## config.mk

```make
export PLATFORM = asap7
export DESIGN_NAME = uart_axis_rx
export DESIGN_NICKNAME = d
export VERILOG_FILES = /design/src/rtl/uart_axis_rx.sv
export SDC_FILE = /design/constraint.sdc
export NUM_CORES = 1
export LEC_CHECK = 0
export BUFFER_PORTS_ARGS = -buffer_cell BUFx3_ASAP7_75t_R
export CAP_MARGIN = 20
export CORE_UTILIZATION = 60
export CORNER = BC
export CTS_BUF_LIST = BUFx4_ASAP7_75t_R
export CTS_CLUSTER_SIZE = 8
export DETAILED_ROUTE_END_ITERATION = 7
export PLACE_DENSITY = 0.82
export REMOVE_ABC_BUFFERS = 1
export SLEW_MARGIN = 10
export SYNTH_ARGS = -nofsm -noshare
export SYNTH_HDL_FRONTEND = slang
export SYNTH_SLANG_ARGS = --single-unit
```

## constraint.sdc

```tcl
# times in ps, capacitances in fF
create_clock -name i_clk -period 625 [get_ports i_clk]
set_input_delay 31.25 -clock i_clk [delete_from_list [all_inputs] [get_ports i_clk]]
set_output_delay 31.25 -clock i_clk [all_outputs]
set_load 0.5 [all_outputs]
```

## src/rtl/uart_axis_rx.sv

```systemverilog
// uart_axis_rx: 8N1 UART receiver producing an AXI4-Stream byte stream through a small FIFO
module uart_axis_rx #(
   parameter int          CLKS_PER_BIT = 868,
   parameter int          FIFO_AW      = 2,
   parameter logic [7:0]  EOL_CHAR     = 8'h0A
) (
   input  logic       i_clk,
   input  logic       i_rst,
   input  logic       i_uart_rx,
   output logic [7:0] o_tdata,
   output logic       o_tlast,
   output logic       o_tvalid,
   input  logic       i_tready,
   output logic       o_frame_err,
   output logic       o_overrun
);
   localparam int CW = $clog2(CLKS_PER_BIT);
   localparam logic [CW-1:0] HALF  = CW'(CLKS_PER_BIT / 2 - 1);
   localparam logic [CW-1:0] FULLB = CW'(CLKS_PER_BIT - 1);
   typedef enum logic [2:0] {IDLE, START, DATA, STOP, BRK} state_t;
   state_t            state_q, state_d;
   logic              s1_q, rx_s_q;
   logic [CW-1:0]     baud_q, baud_d;
   logic [2:0]        bit_q, bit_d;
   logic [7:0]        shift_q, shift_d;
   logic [8:0]        mem_q [2**FIFO_AW];
   logic [FIFO_AW:0]  wp_q, rp_q;
   logic              tick, push_req, ferr_d, empty, full, pop, do_push, ovr_d;
   logic              ferr_q, ovr_q;
   assign tick     = baud_q == '0;
   assign empty    = wp_q == rp_q;
   assign full     = (wp_q[FIFO_AW] != rp_q[FIFO_AW]) && (wp_q[FIFO_AW-1:0] == rp_q[FIFO_AW-1:0]);
   assign pop      = !empty && i_tready;
   assign do_push  = push_req && (!full || pop);
   assign ovr_d    = push_req && !do_push;
   assign o_tvalid = !empty;
   assign {o_tlast, o_tdata} = empty ? 9'd0 : mem_q[rp_q[FIFO_AW-1:0]];
   assign o_frame_err = ferr_q;
   assign o_overrun   = ovr_q;
   // two-flop synchroniser on the idle-high serial input
   always_ff @(posedge i_clk)
      if (i_rst) {rx_s_q, s1_q} <= 2'b11;
      else       {rx_s_q, s1_q} <= {s1_q, i_uart_rx};
   // receiver state, baud counter, bit index and shift register
   always_ff @(posedge i_clk)
      if (i_rst) begin
         state_q <= IDLE;
         baud_q  <= '0;
         bit_q   <= '0;
         shift_q <= '0;
      end else begin
         state_q <= state_d;
         baud_q  <= baud_d;
         bit_q   <= bit_d;
         shift_q <= shift_d;
      end
   // next state: half-bit delay to the start centre, then one full bit per sample
   always_comb begin
      state_d = state_q;
      baud_d  = baud_q;
      bit_d   = bit_q;
      shift_d = shift_q;
      case (state_q)
         IDLE:  if (!rx_s_q) begin
                   baud_d  = HALF;
                   state_d = START;
                end
         START: if (!tick) baud_d = baud_q - 1'b1;
                else if (!rx_s_q) begin
                   baud_d  = FULLB;
                   bit_d   = '0;
                   state_d = DATA;
                end else state_d = IDLE;
         DATA:  if (!tick) baud_d = baud_q - 1'b1;
                else begin
                   shift_d = {rx_s_q, shift_q[7:1]};
                   baud_d  = FULLB;
                   bit_d   = bit_q + 1'b1;
                   state_d = bit_q == 3'd7 ? STOP : DATA;
                end
         STOP:  if (!tick) baud_d = baud_q - 1'b1;
                else state_d = rx_s_q ? IDLE : BRK;
         BRK:   if (rx_s_q) state_d = IDLE;
         default: state_d = IDLE;
      endcase
   end
   // outputs of the FSM: push on a good stop bit, error on a bad one
   always_comb begin
      push_req = (state_q == STOP) && tick && rx_s_q;
      ferr_d   = (state_q == STOP) && tick && !rx_s_q;
   end
   // FIFO pointers wrap naturally; the extra MSB separates full from empty
   always_ff @(posedge i_clk)
      if (i_rst) begin
         wp_q <= '0;
         rp_q <= '0;
      end else begin
         wp_q <= wp_q + (FIFO_AW+1)'(do_push);
         rp_q <= rp_q + (FIFO_AW+1)'(pop);
      end
   // FIFO storage: byte plus end-of-line tag
   always_ff @(posedge i_clk)
      if (do_push) mem_q[wp_q[FIFO_AW-1:0]] <= {shift_q == EOL_CHAR, shift_q};
   // registered one-cycle error pulses
   always_ff @(posedge i_clk)
      if (i_rst) {ferr_q, ovr_q} <= 2'b00;
      else       {ferr_q, ovr_q} <= {ferr_d, ovr_d};
endmodule

```

# ---- Word level (Yosys, flattened, before mapping)
# Memory sizes are Yosys's and may differ from the RTL's. A register that Yosys moved wholly into a read port is not among the register bits.
# Index checks and enable logic that the tools add are counted.
dict set report totals {
  regBits 34
  mem_bits_rw 36
  input_bits 4
  n_memories 1
}
# memory depth word_bits rd rd_ports_with_merged_regs wr line
set memory_table {}
lappend memory_table {mem_q 4 9 1 1 1 26} ;# logic [8:0] mem_q [2**FIFO_AW];
dict set report op_classes {
  add_sub_neg 4
  n_eq_ne 17
  n_mux 23
  n_reduce_logical 20
}
# cell count
set op_table {}
lappend op_table {{2-to-1 mux 10 bit} 5}
lappend op_table {{one-hot mux 10 bit (4 select lines)} 1}
lappend op_table {{2-to-1 mux 3 bit} 9}
lappend op_table {{one-hot mux 3 bit (5 select lines)} 1}
lappend op_table {{inequality test 2 bit (second input constant)} 7}
lappend op_table {{logical NOT 10 bit} 1}
lappend op_table {{subtractor 10 x 1 -> 10 bit (second input constant)} 1}
lappend op_table {{2-to-1 mux 9 bit} 1}
lappend op_table {{equality test 8 x 4 -> 1 bit (second input constant)} 1}
lappend op_table {{AND reduction 4 bit} 2}
lappend op_table {{logical AND 1 bit} 7}
lappend op_table {{adder 3 x 1 -> 3 bit} 2}
lappend op_table {{equality test 3 x 2 -> 1 bit (second input constant)} 2}
lappend op_table {{equality test 3 bit (second input constant)} 2}
lappend op_table {{one-hot mux 3 bit (2 select lines)} 1}
lappend op_table {{AND reduction 5 bit} 1}
lappend op_table {{logical NOT 1 bit} 4}
lappend op_table {{2-to-1 mux 2 bit} 2}
lappend op_table {{nonzero test 4 bit} 1}
lappend op_table {{adder 3 x 1 -> 3 bit (second input constant)} 1}
lappend op_table {{equality test 3 x 1 -> 1 bit (second input constant)} 1}
lappend op_table {{equality test 3 bit} 1}
lappend op_table {{logical NOT 3 bit} 1}
lappend op_table {{2-to-1 mux 1 bit} 3}
lappend op_table {{6 further kinds} 6}

# ---- Logic depth before layout (Yosys ltp)
# Gate-level depths: netlist (run 1).
dict set report logic_depth {
  depth_word 7
  depth_mapped 8
  ltp_nobuf 5
}

# ---- Worst setup path after synthesis (run 1)
# OpenSTA, ideal clock, no wires.
dict set report synth_path {
  path_kind {reg-to-reg}
  start {register state_q[1]}
  end {memory mem_q[0][3]}
  setup_time_ps 15.1
  t_arrival_ps 193.9
  required_ps 609.9
  path_slack_ps 416.0
  path_stages_with_launch 8
  n_path_buf 2
  synth_period_minus_slack_ps 209.0
  cell_sequence {DFFHQNx1 -> BUFx6f -> OR2x2 -> OR5x1 -> OR5x1 -> BUFx6f -> NAND2x1 -> OA21x2}
}
dict set report synth_between {
  elab_chain_len 6
}
# item line
set synth_lines {}
lappend synth_lines {{start: declaration} 21} ;# state_t state_q, state_d;
lappend synth_lines {{start signal: assignment} 52} ;# state_q <= state_d;
lappend synth_lines {{equality test 3 x 2 -> 1 bit} 89} ;# push_req = (state_q == STOP) && tick && rx_s_q;
lappend synth_lines {{logical AND 1 bit (2 in a row)} 89}
lappend synth_lines {{logical AND 1 bit} 34} ;# assign do_push = push_req && (!full || pop);
lappend synth_lines {{2-to-1 mux 1 bit} 103} ;# if (do_push) mem_q[wp_q[FIFO_AW-1:0]] <= {shift_q == EOL_CHAR, shift_q};
lappend synth_lines {{2-to-1 mux 1 bit (implied by the code)} 103}
lappend synth_lines {{end: declaration} 26}
# Every way passes these cells.

# ---- Worst setup path after layout (run 1)
dict set report layout_path {
  start {register rp_q[1]}
  end {output port o_tdata[1]}
}
dict set report layout_between {
  elab_chain_len 2
}
# item line
set layout_lines {}
lappend layout_lines {{start: declaration} 27} ;# logic [FIFO_AW:0] wp_q, rp_q;
lappend layout_lines {{start signal: assignment} 99} ;# rp_q <= rp_q + (FIFO_AW+1)'(pop);
lappend layout_lines {{equality test 3 bit} 31} ;# assign empty = wp_q == rp_q;
lappend layout_lines {{2-to-1 mux 9 bit} 37} ;# assign {o_tlast, o_tdata} = empty ? 9'd0 : mem_q[rp_q[FIFO_AW-1:0]];
lappend layout_lines {{end: declaration} 10} ;# output logic [7:0] o_tdata,
# Every way passes these cells.

==> results.json, run 1 <==
{
  "grt_pass1_vias": 3179,
  "fin_crit_sh_pct": 45.1,
  "die_x_um": 11.4,
  "m4_length_um": 63,
  "rr_endpoint": "mem_q[0][2]",
  "area_delta_synth_final_pct": 4.32,
  "io_buffers": 15,
  "cts_tree": "built",
  "slew_headroom_pct": 60.9,
  "place_ws_ps": 297,
  "grt_use_total_pct": 8.17,
  "wl_um": 836,
  "finalWorstSetupSlack_ps": 343,
  "ir_drop_v": 0.00193,
  "synthArstFlopShare_pct": 0,
  "status": "finished, final reports clean",
  "rr_worst_depth": 5,
  "skew_ps": 2.82,
  "gp_congestion": 0.566,
  "tightest_slew_ps": 125,
  "dpl.cell_count": 455,
  "viasPerCell": 7.18,
  "first_iter_violations": 155,
  "htree_levels": 3,
  "rsz0062_at_grt": "no",
  "clk_pin_slew_ps": 18,
  "fin_setup_tns_ps": 0,
  "ys_top_cells_by_area": "DFFHQNx1 (38%), NAND2x1 (8.4%), OA211x2 (7.0%)",
  "clock_sinks": 70,
  "cp.arrival_ps": 251,
  "endpoint_kind": "primary output",
  "vias": 3401,
  "post_drt_wl_per_cell_um": 1.76,
  "worstSkewPairLatency_ps": 47,
  "wl_m3_um": 417,
  "wl_m2_um": 339,
  "crit_path_start": "rp_q[1]",
  "drc": 0,
  "core-area_um2": 86.3,
  "post-route-min-period_ps": 282,
  "cts_buffer_depth": 2,
  "power_density_mw_per_mm2": 7890,
  "die_area_um2": 130,
  "p_leak_nw": 38.4,
  "worst_ep_required_time_ps": 594,
  "yosys.area.top_type": "DFFHQNx1",
  "synth_area_um2": 53.3,
  "slowest_stage": "DFFHQNx1",
  "worst-setup-path-type": "reg2out",
  "yosysSeqAreaShare_pct": 38.3,
  "num_rows": 34,
  "place_hpwl_um": 584,
  "grt_first_pass_wirelength_mm": 1.43,
  "synthFlopType": "DFFHQNx1",
  "synth.avg_cell_area_um2": 0.132,
  "cp_cell_sequence": "XNOR2x2, NAND3x1, OA21x2, BUFx3",
  "synthCells": 404,
  "ys_ff_latch": 70,
  "stdcell_count": 474,
  "rr_startpoint": "rp_q[1]",
  "ys_warn_count": 1,
  "die_h_um": 11.4,
  "hold_path_class": "in2reg",
  "cpPeakStageDelay_ps": 89,
  "cts_made_buffers": 9,
  "synth_top_area_share_pct": 38.3,
  "max_freq_ghz": 3.55,
  "initial_core_util_pct": 61.8,
  "crit_path_end": "o_tdata[1]",
  "drive_above_1_share_pct": 35.5,
  "cts-resized-gates": 0,
  "slew_viol_final": 0,
  "hold_viol_final": 0,
  "diodes": 0,
  "setup_viol": 0,
  "ant_nets": 0,
  "grt_max_degree": 40,
  "worst-path-max-fanout": 19,
  "cp-start-kind": "flop",
  "max_cap_violations": 0,
  "fin_nets": 405,
  "overflow": 0,
  "ys_types": 36,
  "dr.pass1.iters": 4,
  "clockRootBuffer": "BUFx4",
  "ioPinCount": 16,
  "reg2reg_slack_ps": 352
}
critical path, delay by kind of cell (launching register included):
kind,cells,cell delay (ps)
buffers and inverters,1,12
flip-flops,1,89
AO/OA/AOI/OAI,1,25
AND/OR/NAND/NOR,1,37
XOR/XNOR,1,41
layout make-up:
type	count	area, um^2
Multi-Input combinational cell	260	28.2
Tap cell	68	1.98
Clock inverter	7	0.496
Sequential cell	70	20.4
Clock buffer	9	0.919
Inverter	42	1.84
Timing Repair Buffer	18	1.72
Fill cell	465	30.7
power by group:
group | switching [W] | internal [W] | total (W)
registers | 0.0000201 | 0.000195 | 0.000215
clock network | 0.0000636 | 0.0000395 | 0.000103
logic | 0.0000602 | 0.0000598 | 0.000120
total | 0.000144 | 0.000295 | 0.000438
registers in the layout (all words and copies together) (netlist names):
register	count
o_overrun	1
shift_q	8
bit_q	3
o_frame_err	1
rx_s_q	1
state_q	3
s1_q	1
rp_q	3
wp_q	3
baud_q	10
mem_q	36
synthesized netlist by cell type (4+ instances only):
master and instances:
AND4x1 12, XNOR2x2 6, BUFx2 23, BUFx6f 6
OR3x1 4, AND2x2 21, NAND2x1 51, OR5x1 5
OR2x2 7, OA21x2 25, INVx1 42, NOR2x1 5
AOI21x1 29, DFFHQNx1 70, OA211x2 32, AND2x4 11
AND3x1 9, AO21x1 15
how the worst min path moves through the flow:
| stage | start | endpoint | slack (ps) | cells past startpoint |
|---|---|---|---|---|
| 2_1_floorplan | i_rst | baud_q[2] | 26 | 1 |
| 5_1_grt | i_uart_rx | s1_q | 6 | 3 |
| 4_1_cts | i_rst | bit_q[1] | 0.5 | 2 |
| 3_5_place_dp | s1_q | rx_s_q | 31 | 1 |
| 3_3_place_gp | s1_q | rx_s_q | 31 | 1 |
| 6_report | i_uart_rx | s1_q | 8 | 3 |
placed cells by master (no fill, tap or decap), drive strengths merged, types with 3 or more instances in the layout:
cell type  count
AND2          32
AND3          10
AND4          12
AND5           3
AO21          15
AO221          3
AOI21         29
BUF           27
DFFHQN        70
INV           49
NAND2         51
NOR2           5
OA21          25
OA211         32
OAI21          3
OR2            7
OR3            5
OR5            6
XNOR2          6
per-stage QoR:
stage | area (um^2) | hold WS, ps | util (%) | total power (W)
3_5_place_dp | 53.8 | 31.3 | 62.3 | 0.000341
5_1_grt | 55.6 | 6.36 | 64.4 | 0.000450
6_report | 55.6 | 7.86 | 64.4 | 0.000438
4_1_cts | 55.2 | 0.503 | 64.0 | 0.000439
3_3_place_gp | 53.8 | 30.6 | 62.3 | 0.000340
2_1_floorplan | 50.5 | 26.0 | - | 0.000328
layer usage:
metal	vias up	GRT usage (%)	part of all wire, %
M3	144	16.3	50
M5	0	2.49	1.9
M7	-	0	0
M2	1864	18.9	41
M4	20	2.16	7.5
M6	0	0	0
M1	1373	-	-
repair_timing:
item	in CTS	in global routing
setup endpoints to repair	0	0
hold buffers	1	1
setup buffers	0	0
hold endpoints to repair	1	1
cells by family after synthesis:
| logic type | Yosys count | synth area share, % |
|---|---|---|
| AOI/OAI and AO/OA | 116 | 25.0 |
| xor gates and xnor gates | 8 | 2.41 |
| buffers and inverters | 74 | 8.73 |
| DFF | 70 | 38.3 |
| and+or+nand+nor | 136 | 25.5 |
No activity file was read; power rests on OpenSTA's default activity.
==> inputs of run 2 (changes only) <==
==> constraint.sdc (replaced) <==
# times in ps, capacitances in fF
create_clock -name i_clk -period 260 [get_ports i_clk]
set_input_delay 13 -clock i_clk [delete_from_list [all_inputs] [get_ports i_clk]]
set_output_delay 13 -clock i_clk [all_outputs]
set_load 0.5 [all_outputs]
==> results.json, run 2 (synthesis results as in run 1) <==
{
  "rr_startpoint": "baud_q[2]",
  "clk_pin_slew_ps": 18,
  "drive_above_1_share_pct": 37.8,
  "area_delta_synth_final_pct": 7.01,
  "final_cell_mix": "DFFHQNx1 (70), NAND2x1 (51), INVx1 (42), OA211x2 (32), AOI21x1 (29)",
  "initial_core_util_pct": 61.8,
  "worstSkewPairLatency_ps": 47,
  "num_rows": 34,
  "grt_use_total_pct": 8.37,
  "slew_headroom_pct": 69.1,
  "rr_worst_depth": 5,
  "dpl.cell_count": 466,
  "cp-start-kind": "flop",
  "endpoint_kind": "flop",
  "vias": 3484,
  "worst-setup-path-type": "reg2reg",
  "fin_nets": 420,
  "die_h_um": 11.4,
  "finalWorstSetupSlack_ps": 27.3,
  "layout_commonest_cell": "DFFHQNx1",
  "status": "finished, final reports clean",
  "clock_sinks": 70,
  "first_iter_violations": 80,
  "max_freq_ghz": 4.30,
  "ant_nets": 0,
  "rr_endpoint": "mem_q[2][0]",
  "largest_reg_flops": 36,
  "power_density_mw_per_mm2": 19100,
  "cts_tree": "built",
  "place_hpwl_um": 604,
  "rsz0062_at_grt": "no",
  "hp-start": "i_rst",
  "overflow": 0,
  "cts-resized-gates": 0,
  "dr.pass1.iters": 4,
  "stdcell_count": 489,
  "holdPathStages": 4,
  "worst-path-max-fanout": 12,
  "hold_viol_final": 0,
  "wl_um": 878,
  "whs_ps": 2.78,
  "cts_buffer_depth": 2,
  "p_leak_nw": 39.6,
  "place_ws_ps": 31.1,
  "drc": 0,
  "diodes": 0,
  "reg2reg_slack_ps": 27,
  "cp.arrival_ps": 269,
  "post-route-min-period_ps": 233,
  "viasPerCell": 7.12,
  "cts_made_buffers": 9,
  "hold_path_class": "in2reg",
  "io_buffers": 15,
  "max_cap_violations": 0,
  "core-area_um2": 86.3,
  "tightest_slew_ps": 98.8,
  "grt_first_pass_wirelength_mm": 1.47,
  "gp_congestion": 0.533,
  "setup_viol": 0,
  "die_x_um": 11.4,
  "slew_viol_final": 0,
  "htree_levels": 3,
  "post_drt_wl_per_cell_um": 1.80,
  "die_area_um2": 130,
  "ioPinCount": 16,
  "clockRootBuffer": "BUFx4",
  "min_to": "baud_q[7]",
  "ir_drop_v": 0.00489,
  "fin_crit_sh_pct": 89.5,
  "skew_ps": 3.14,
  "worst_ep_required_time_ps": 297,
  "grt_pass1_vias": 3220,
  "grt_max_degree": 39
}
-- run 2: cell types whose count changed in the layout (fill, tap and decap cells not counted), sizes merged --
cell	delta
CKINVDC	+1
INV	-2
BUF	+16
-- run 2: cell type report --
| class | count | area (um^2) |
|---|---|---|
| clock buffers | 10 | 1.02 |
| clock inverters | 6 | 0.758 |
| fillers | 435 | 29.2 |
| inverters | 42 | 1.84 |
| multi-input cells | 260 | 28.2 |
| flip-flops and latches | 70 | 20.4 |
| well taps | 68 | 1.98 |
| repair buffers | 33 | 2.78 |
-- run 2: stage by stage --
step	utilization [%]	cell area, um^2	power (W)	setup TNS, ps
after global placement	63.4	54.7	0.000826	0
after floorplan	-	50.5	0.000788	-1316
after CTS	66.1	57.0	0.00109	0
final	66.1	57.0	0.00109	0
after global routing	66.1	57.0	0.00112	0
after detailed placement	63.4	54.7	0.000831	0
-- run 2: what timing repair did --
item                                   4_1_cts  5_1_grt
setup buffers                                0        0
endpoints found under the hold margin       11        0
hold buffers                                 7        0
-- run 2: worst max-delay path by stage --
stage	startpoint	end	slack (ps)
2_1_floorplan	rp_q[1]	wp_q[2]	-47
3_5_place_dp	baud_q[2]	mem_q[2][0]	31
6_report	baud_q[2]	mem_q[2][0]	27
5_1_grt	baud_q[2]	mem_q[2][2]	20
3_3_place_gp	baud_q[2]	mem_q[2][0]	34
4_1_cts	baud_q[2]	mem_q[2][0]	29
-- run 2: per-layer routing --
metal  GRT usage (%)  wire length (um)  part of all wire, %
M6                 0                 0                    0
M7                 0                 0                    0
M3              17.5               455                   52
M5              2.33                15                  1.7
M4              2.01                75                  8.5
M2              18.7               332                   38
-- run 2: critical path, stage by stage (launching register included) --
cell and delay [ps]:
DFFHQNx1 47, AND4x1 45, NAND2x1 19, OR5x1 68
AND2x2 30, AOI21x1 9
-- run 2: report_power, final --
part | total, W | internal (W) | switching (W)
logic | 0.000310 | 0.000153 | 0.000158
clock network | 0.000270 | 0.000108 | 0.000162
registers | 0.000508 | 0.000469 | 0.0000388
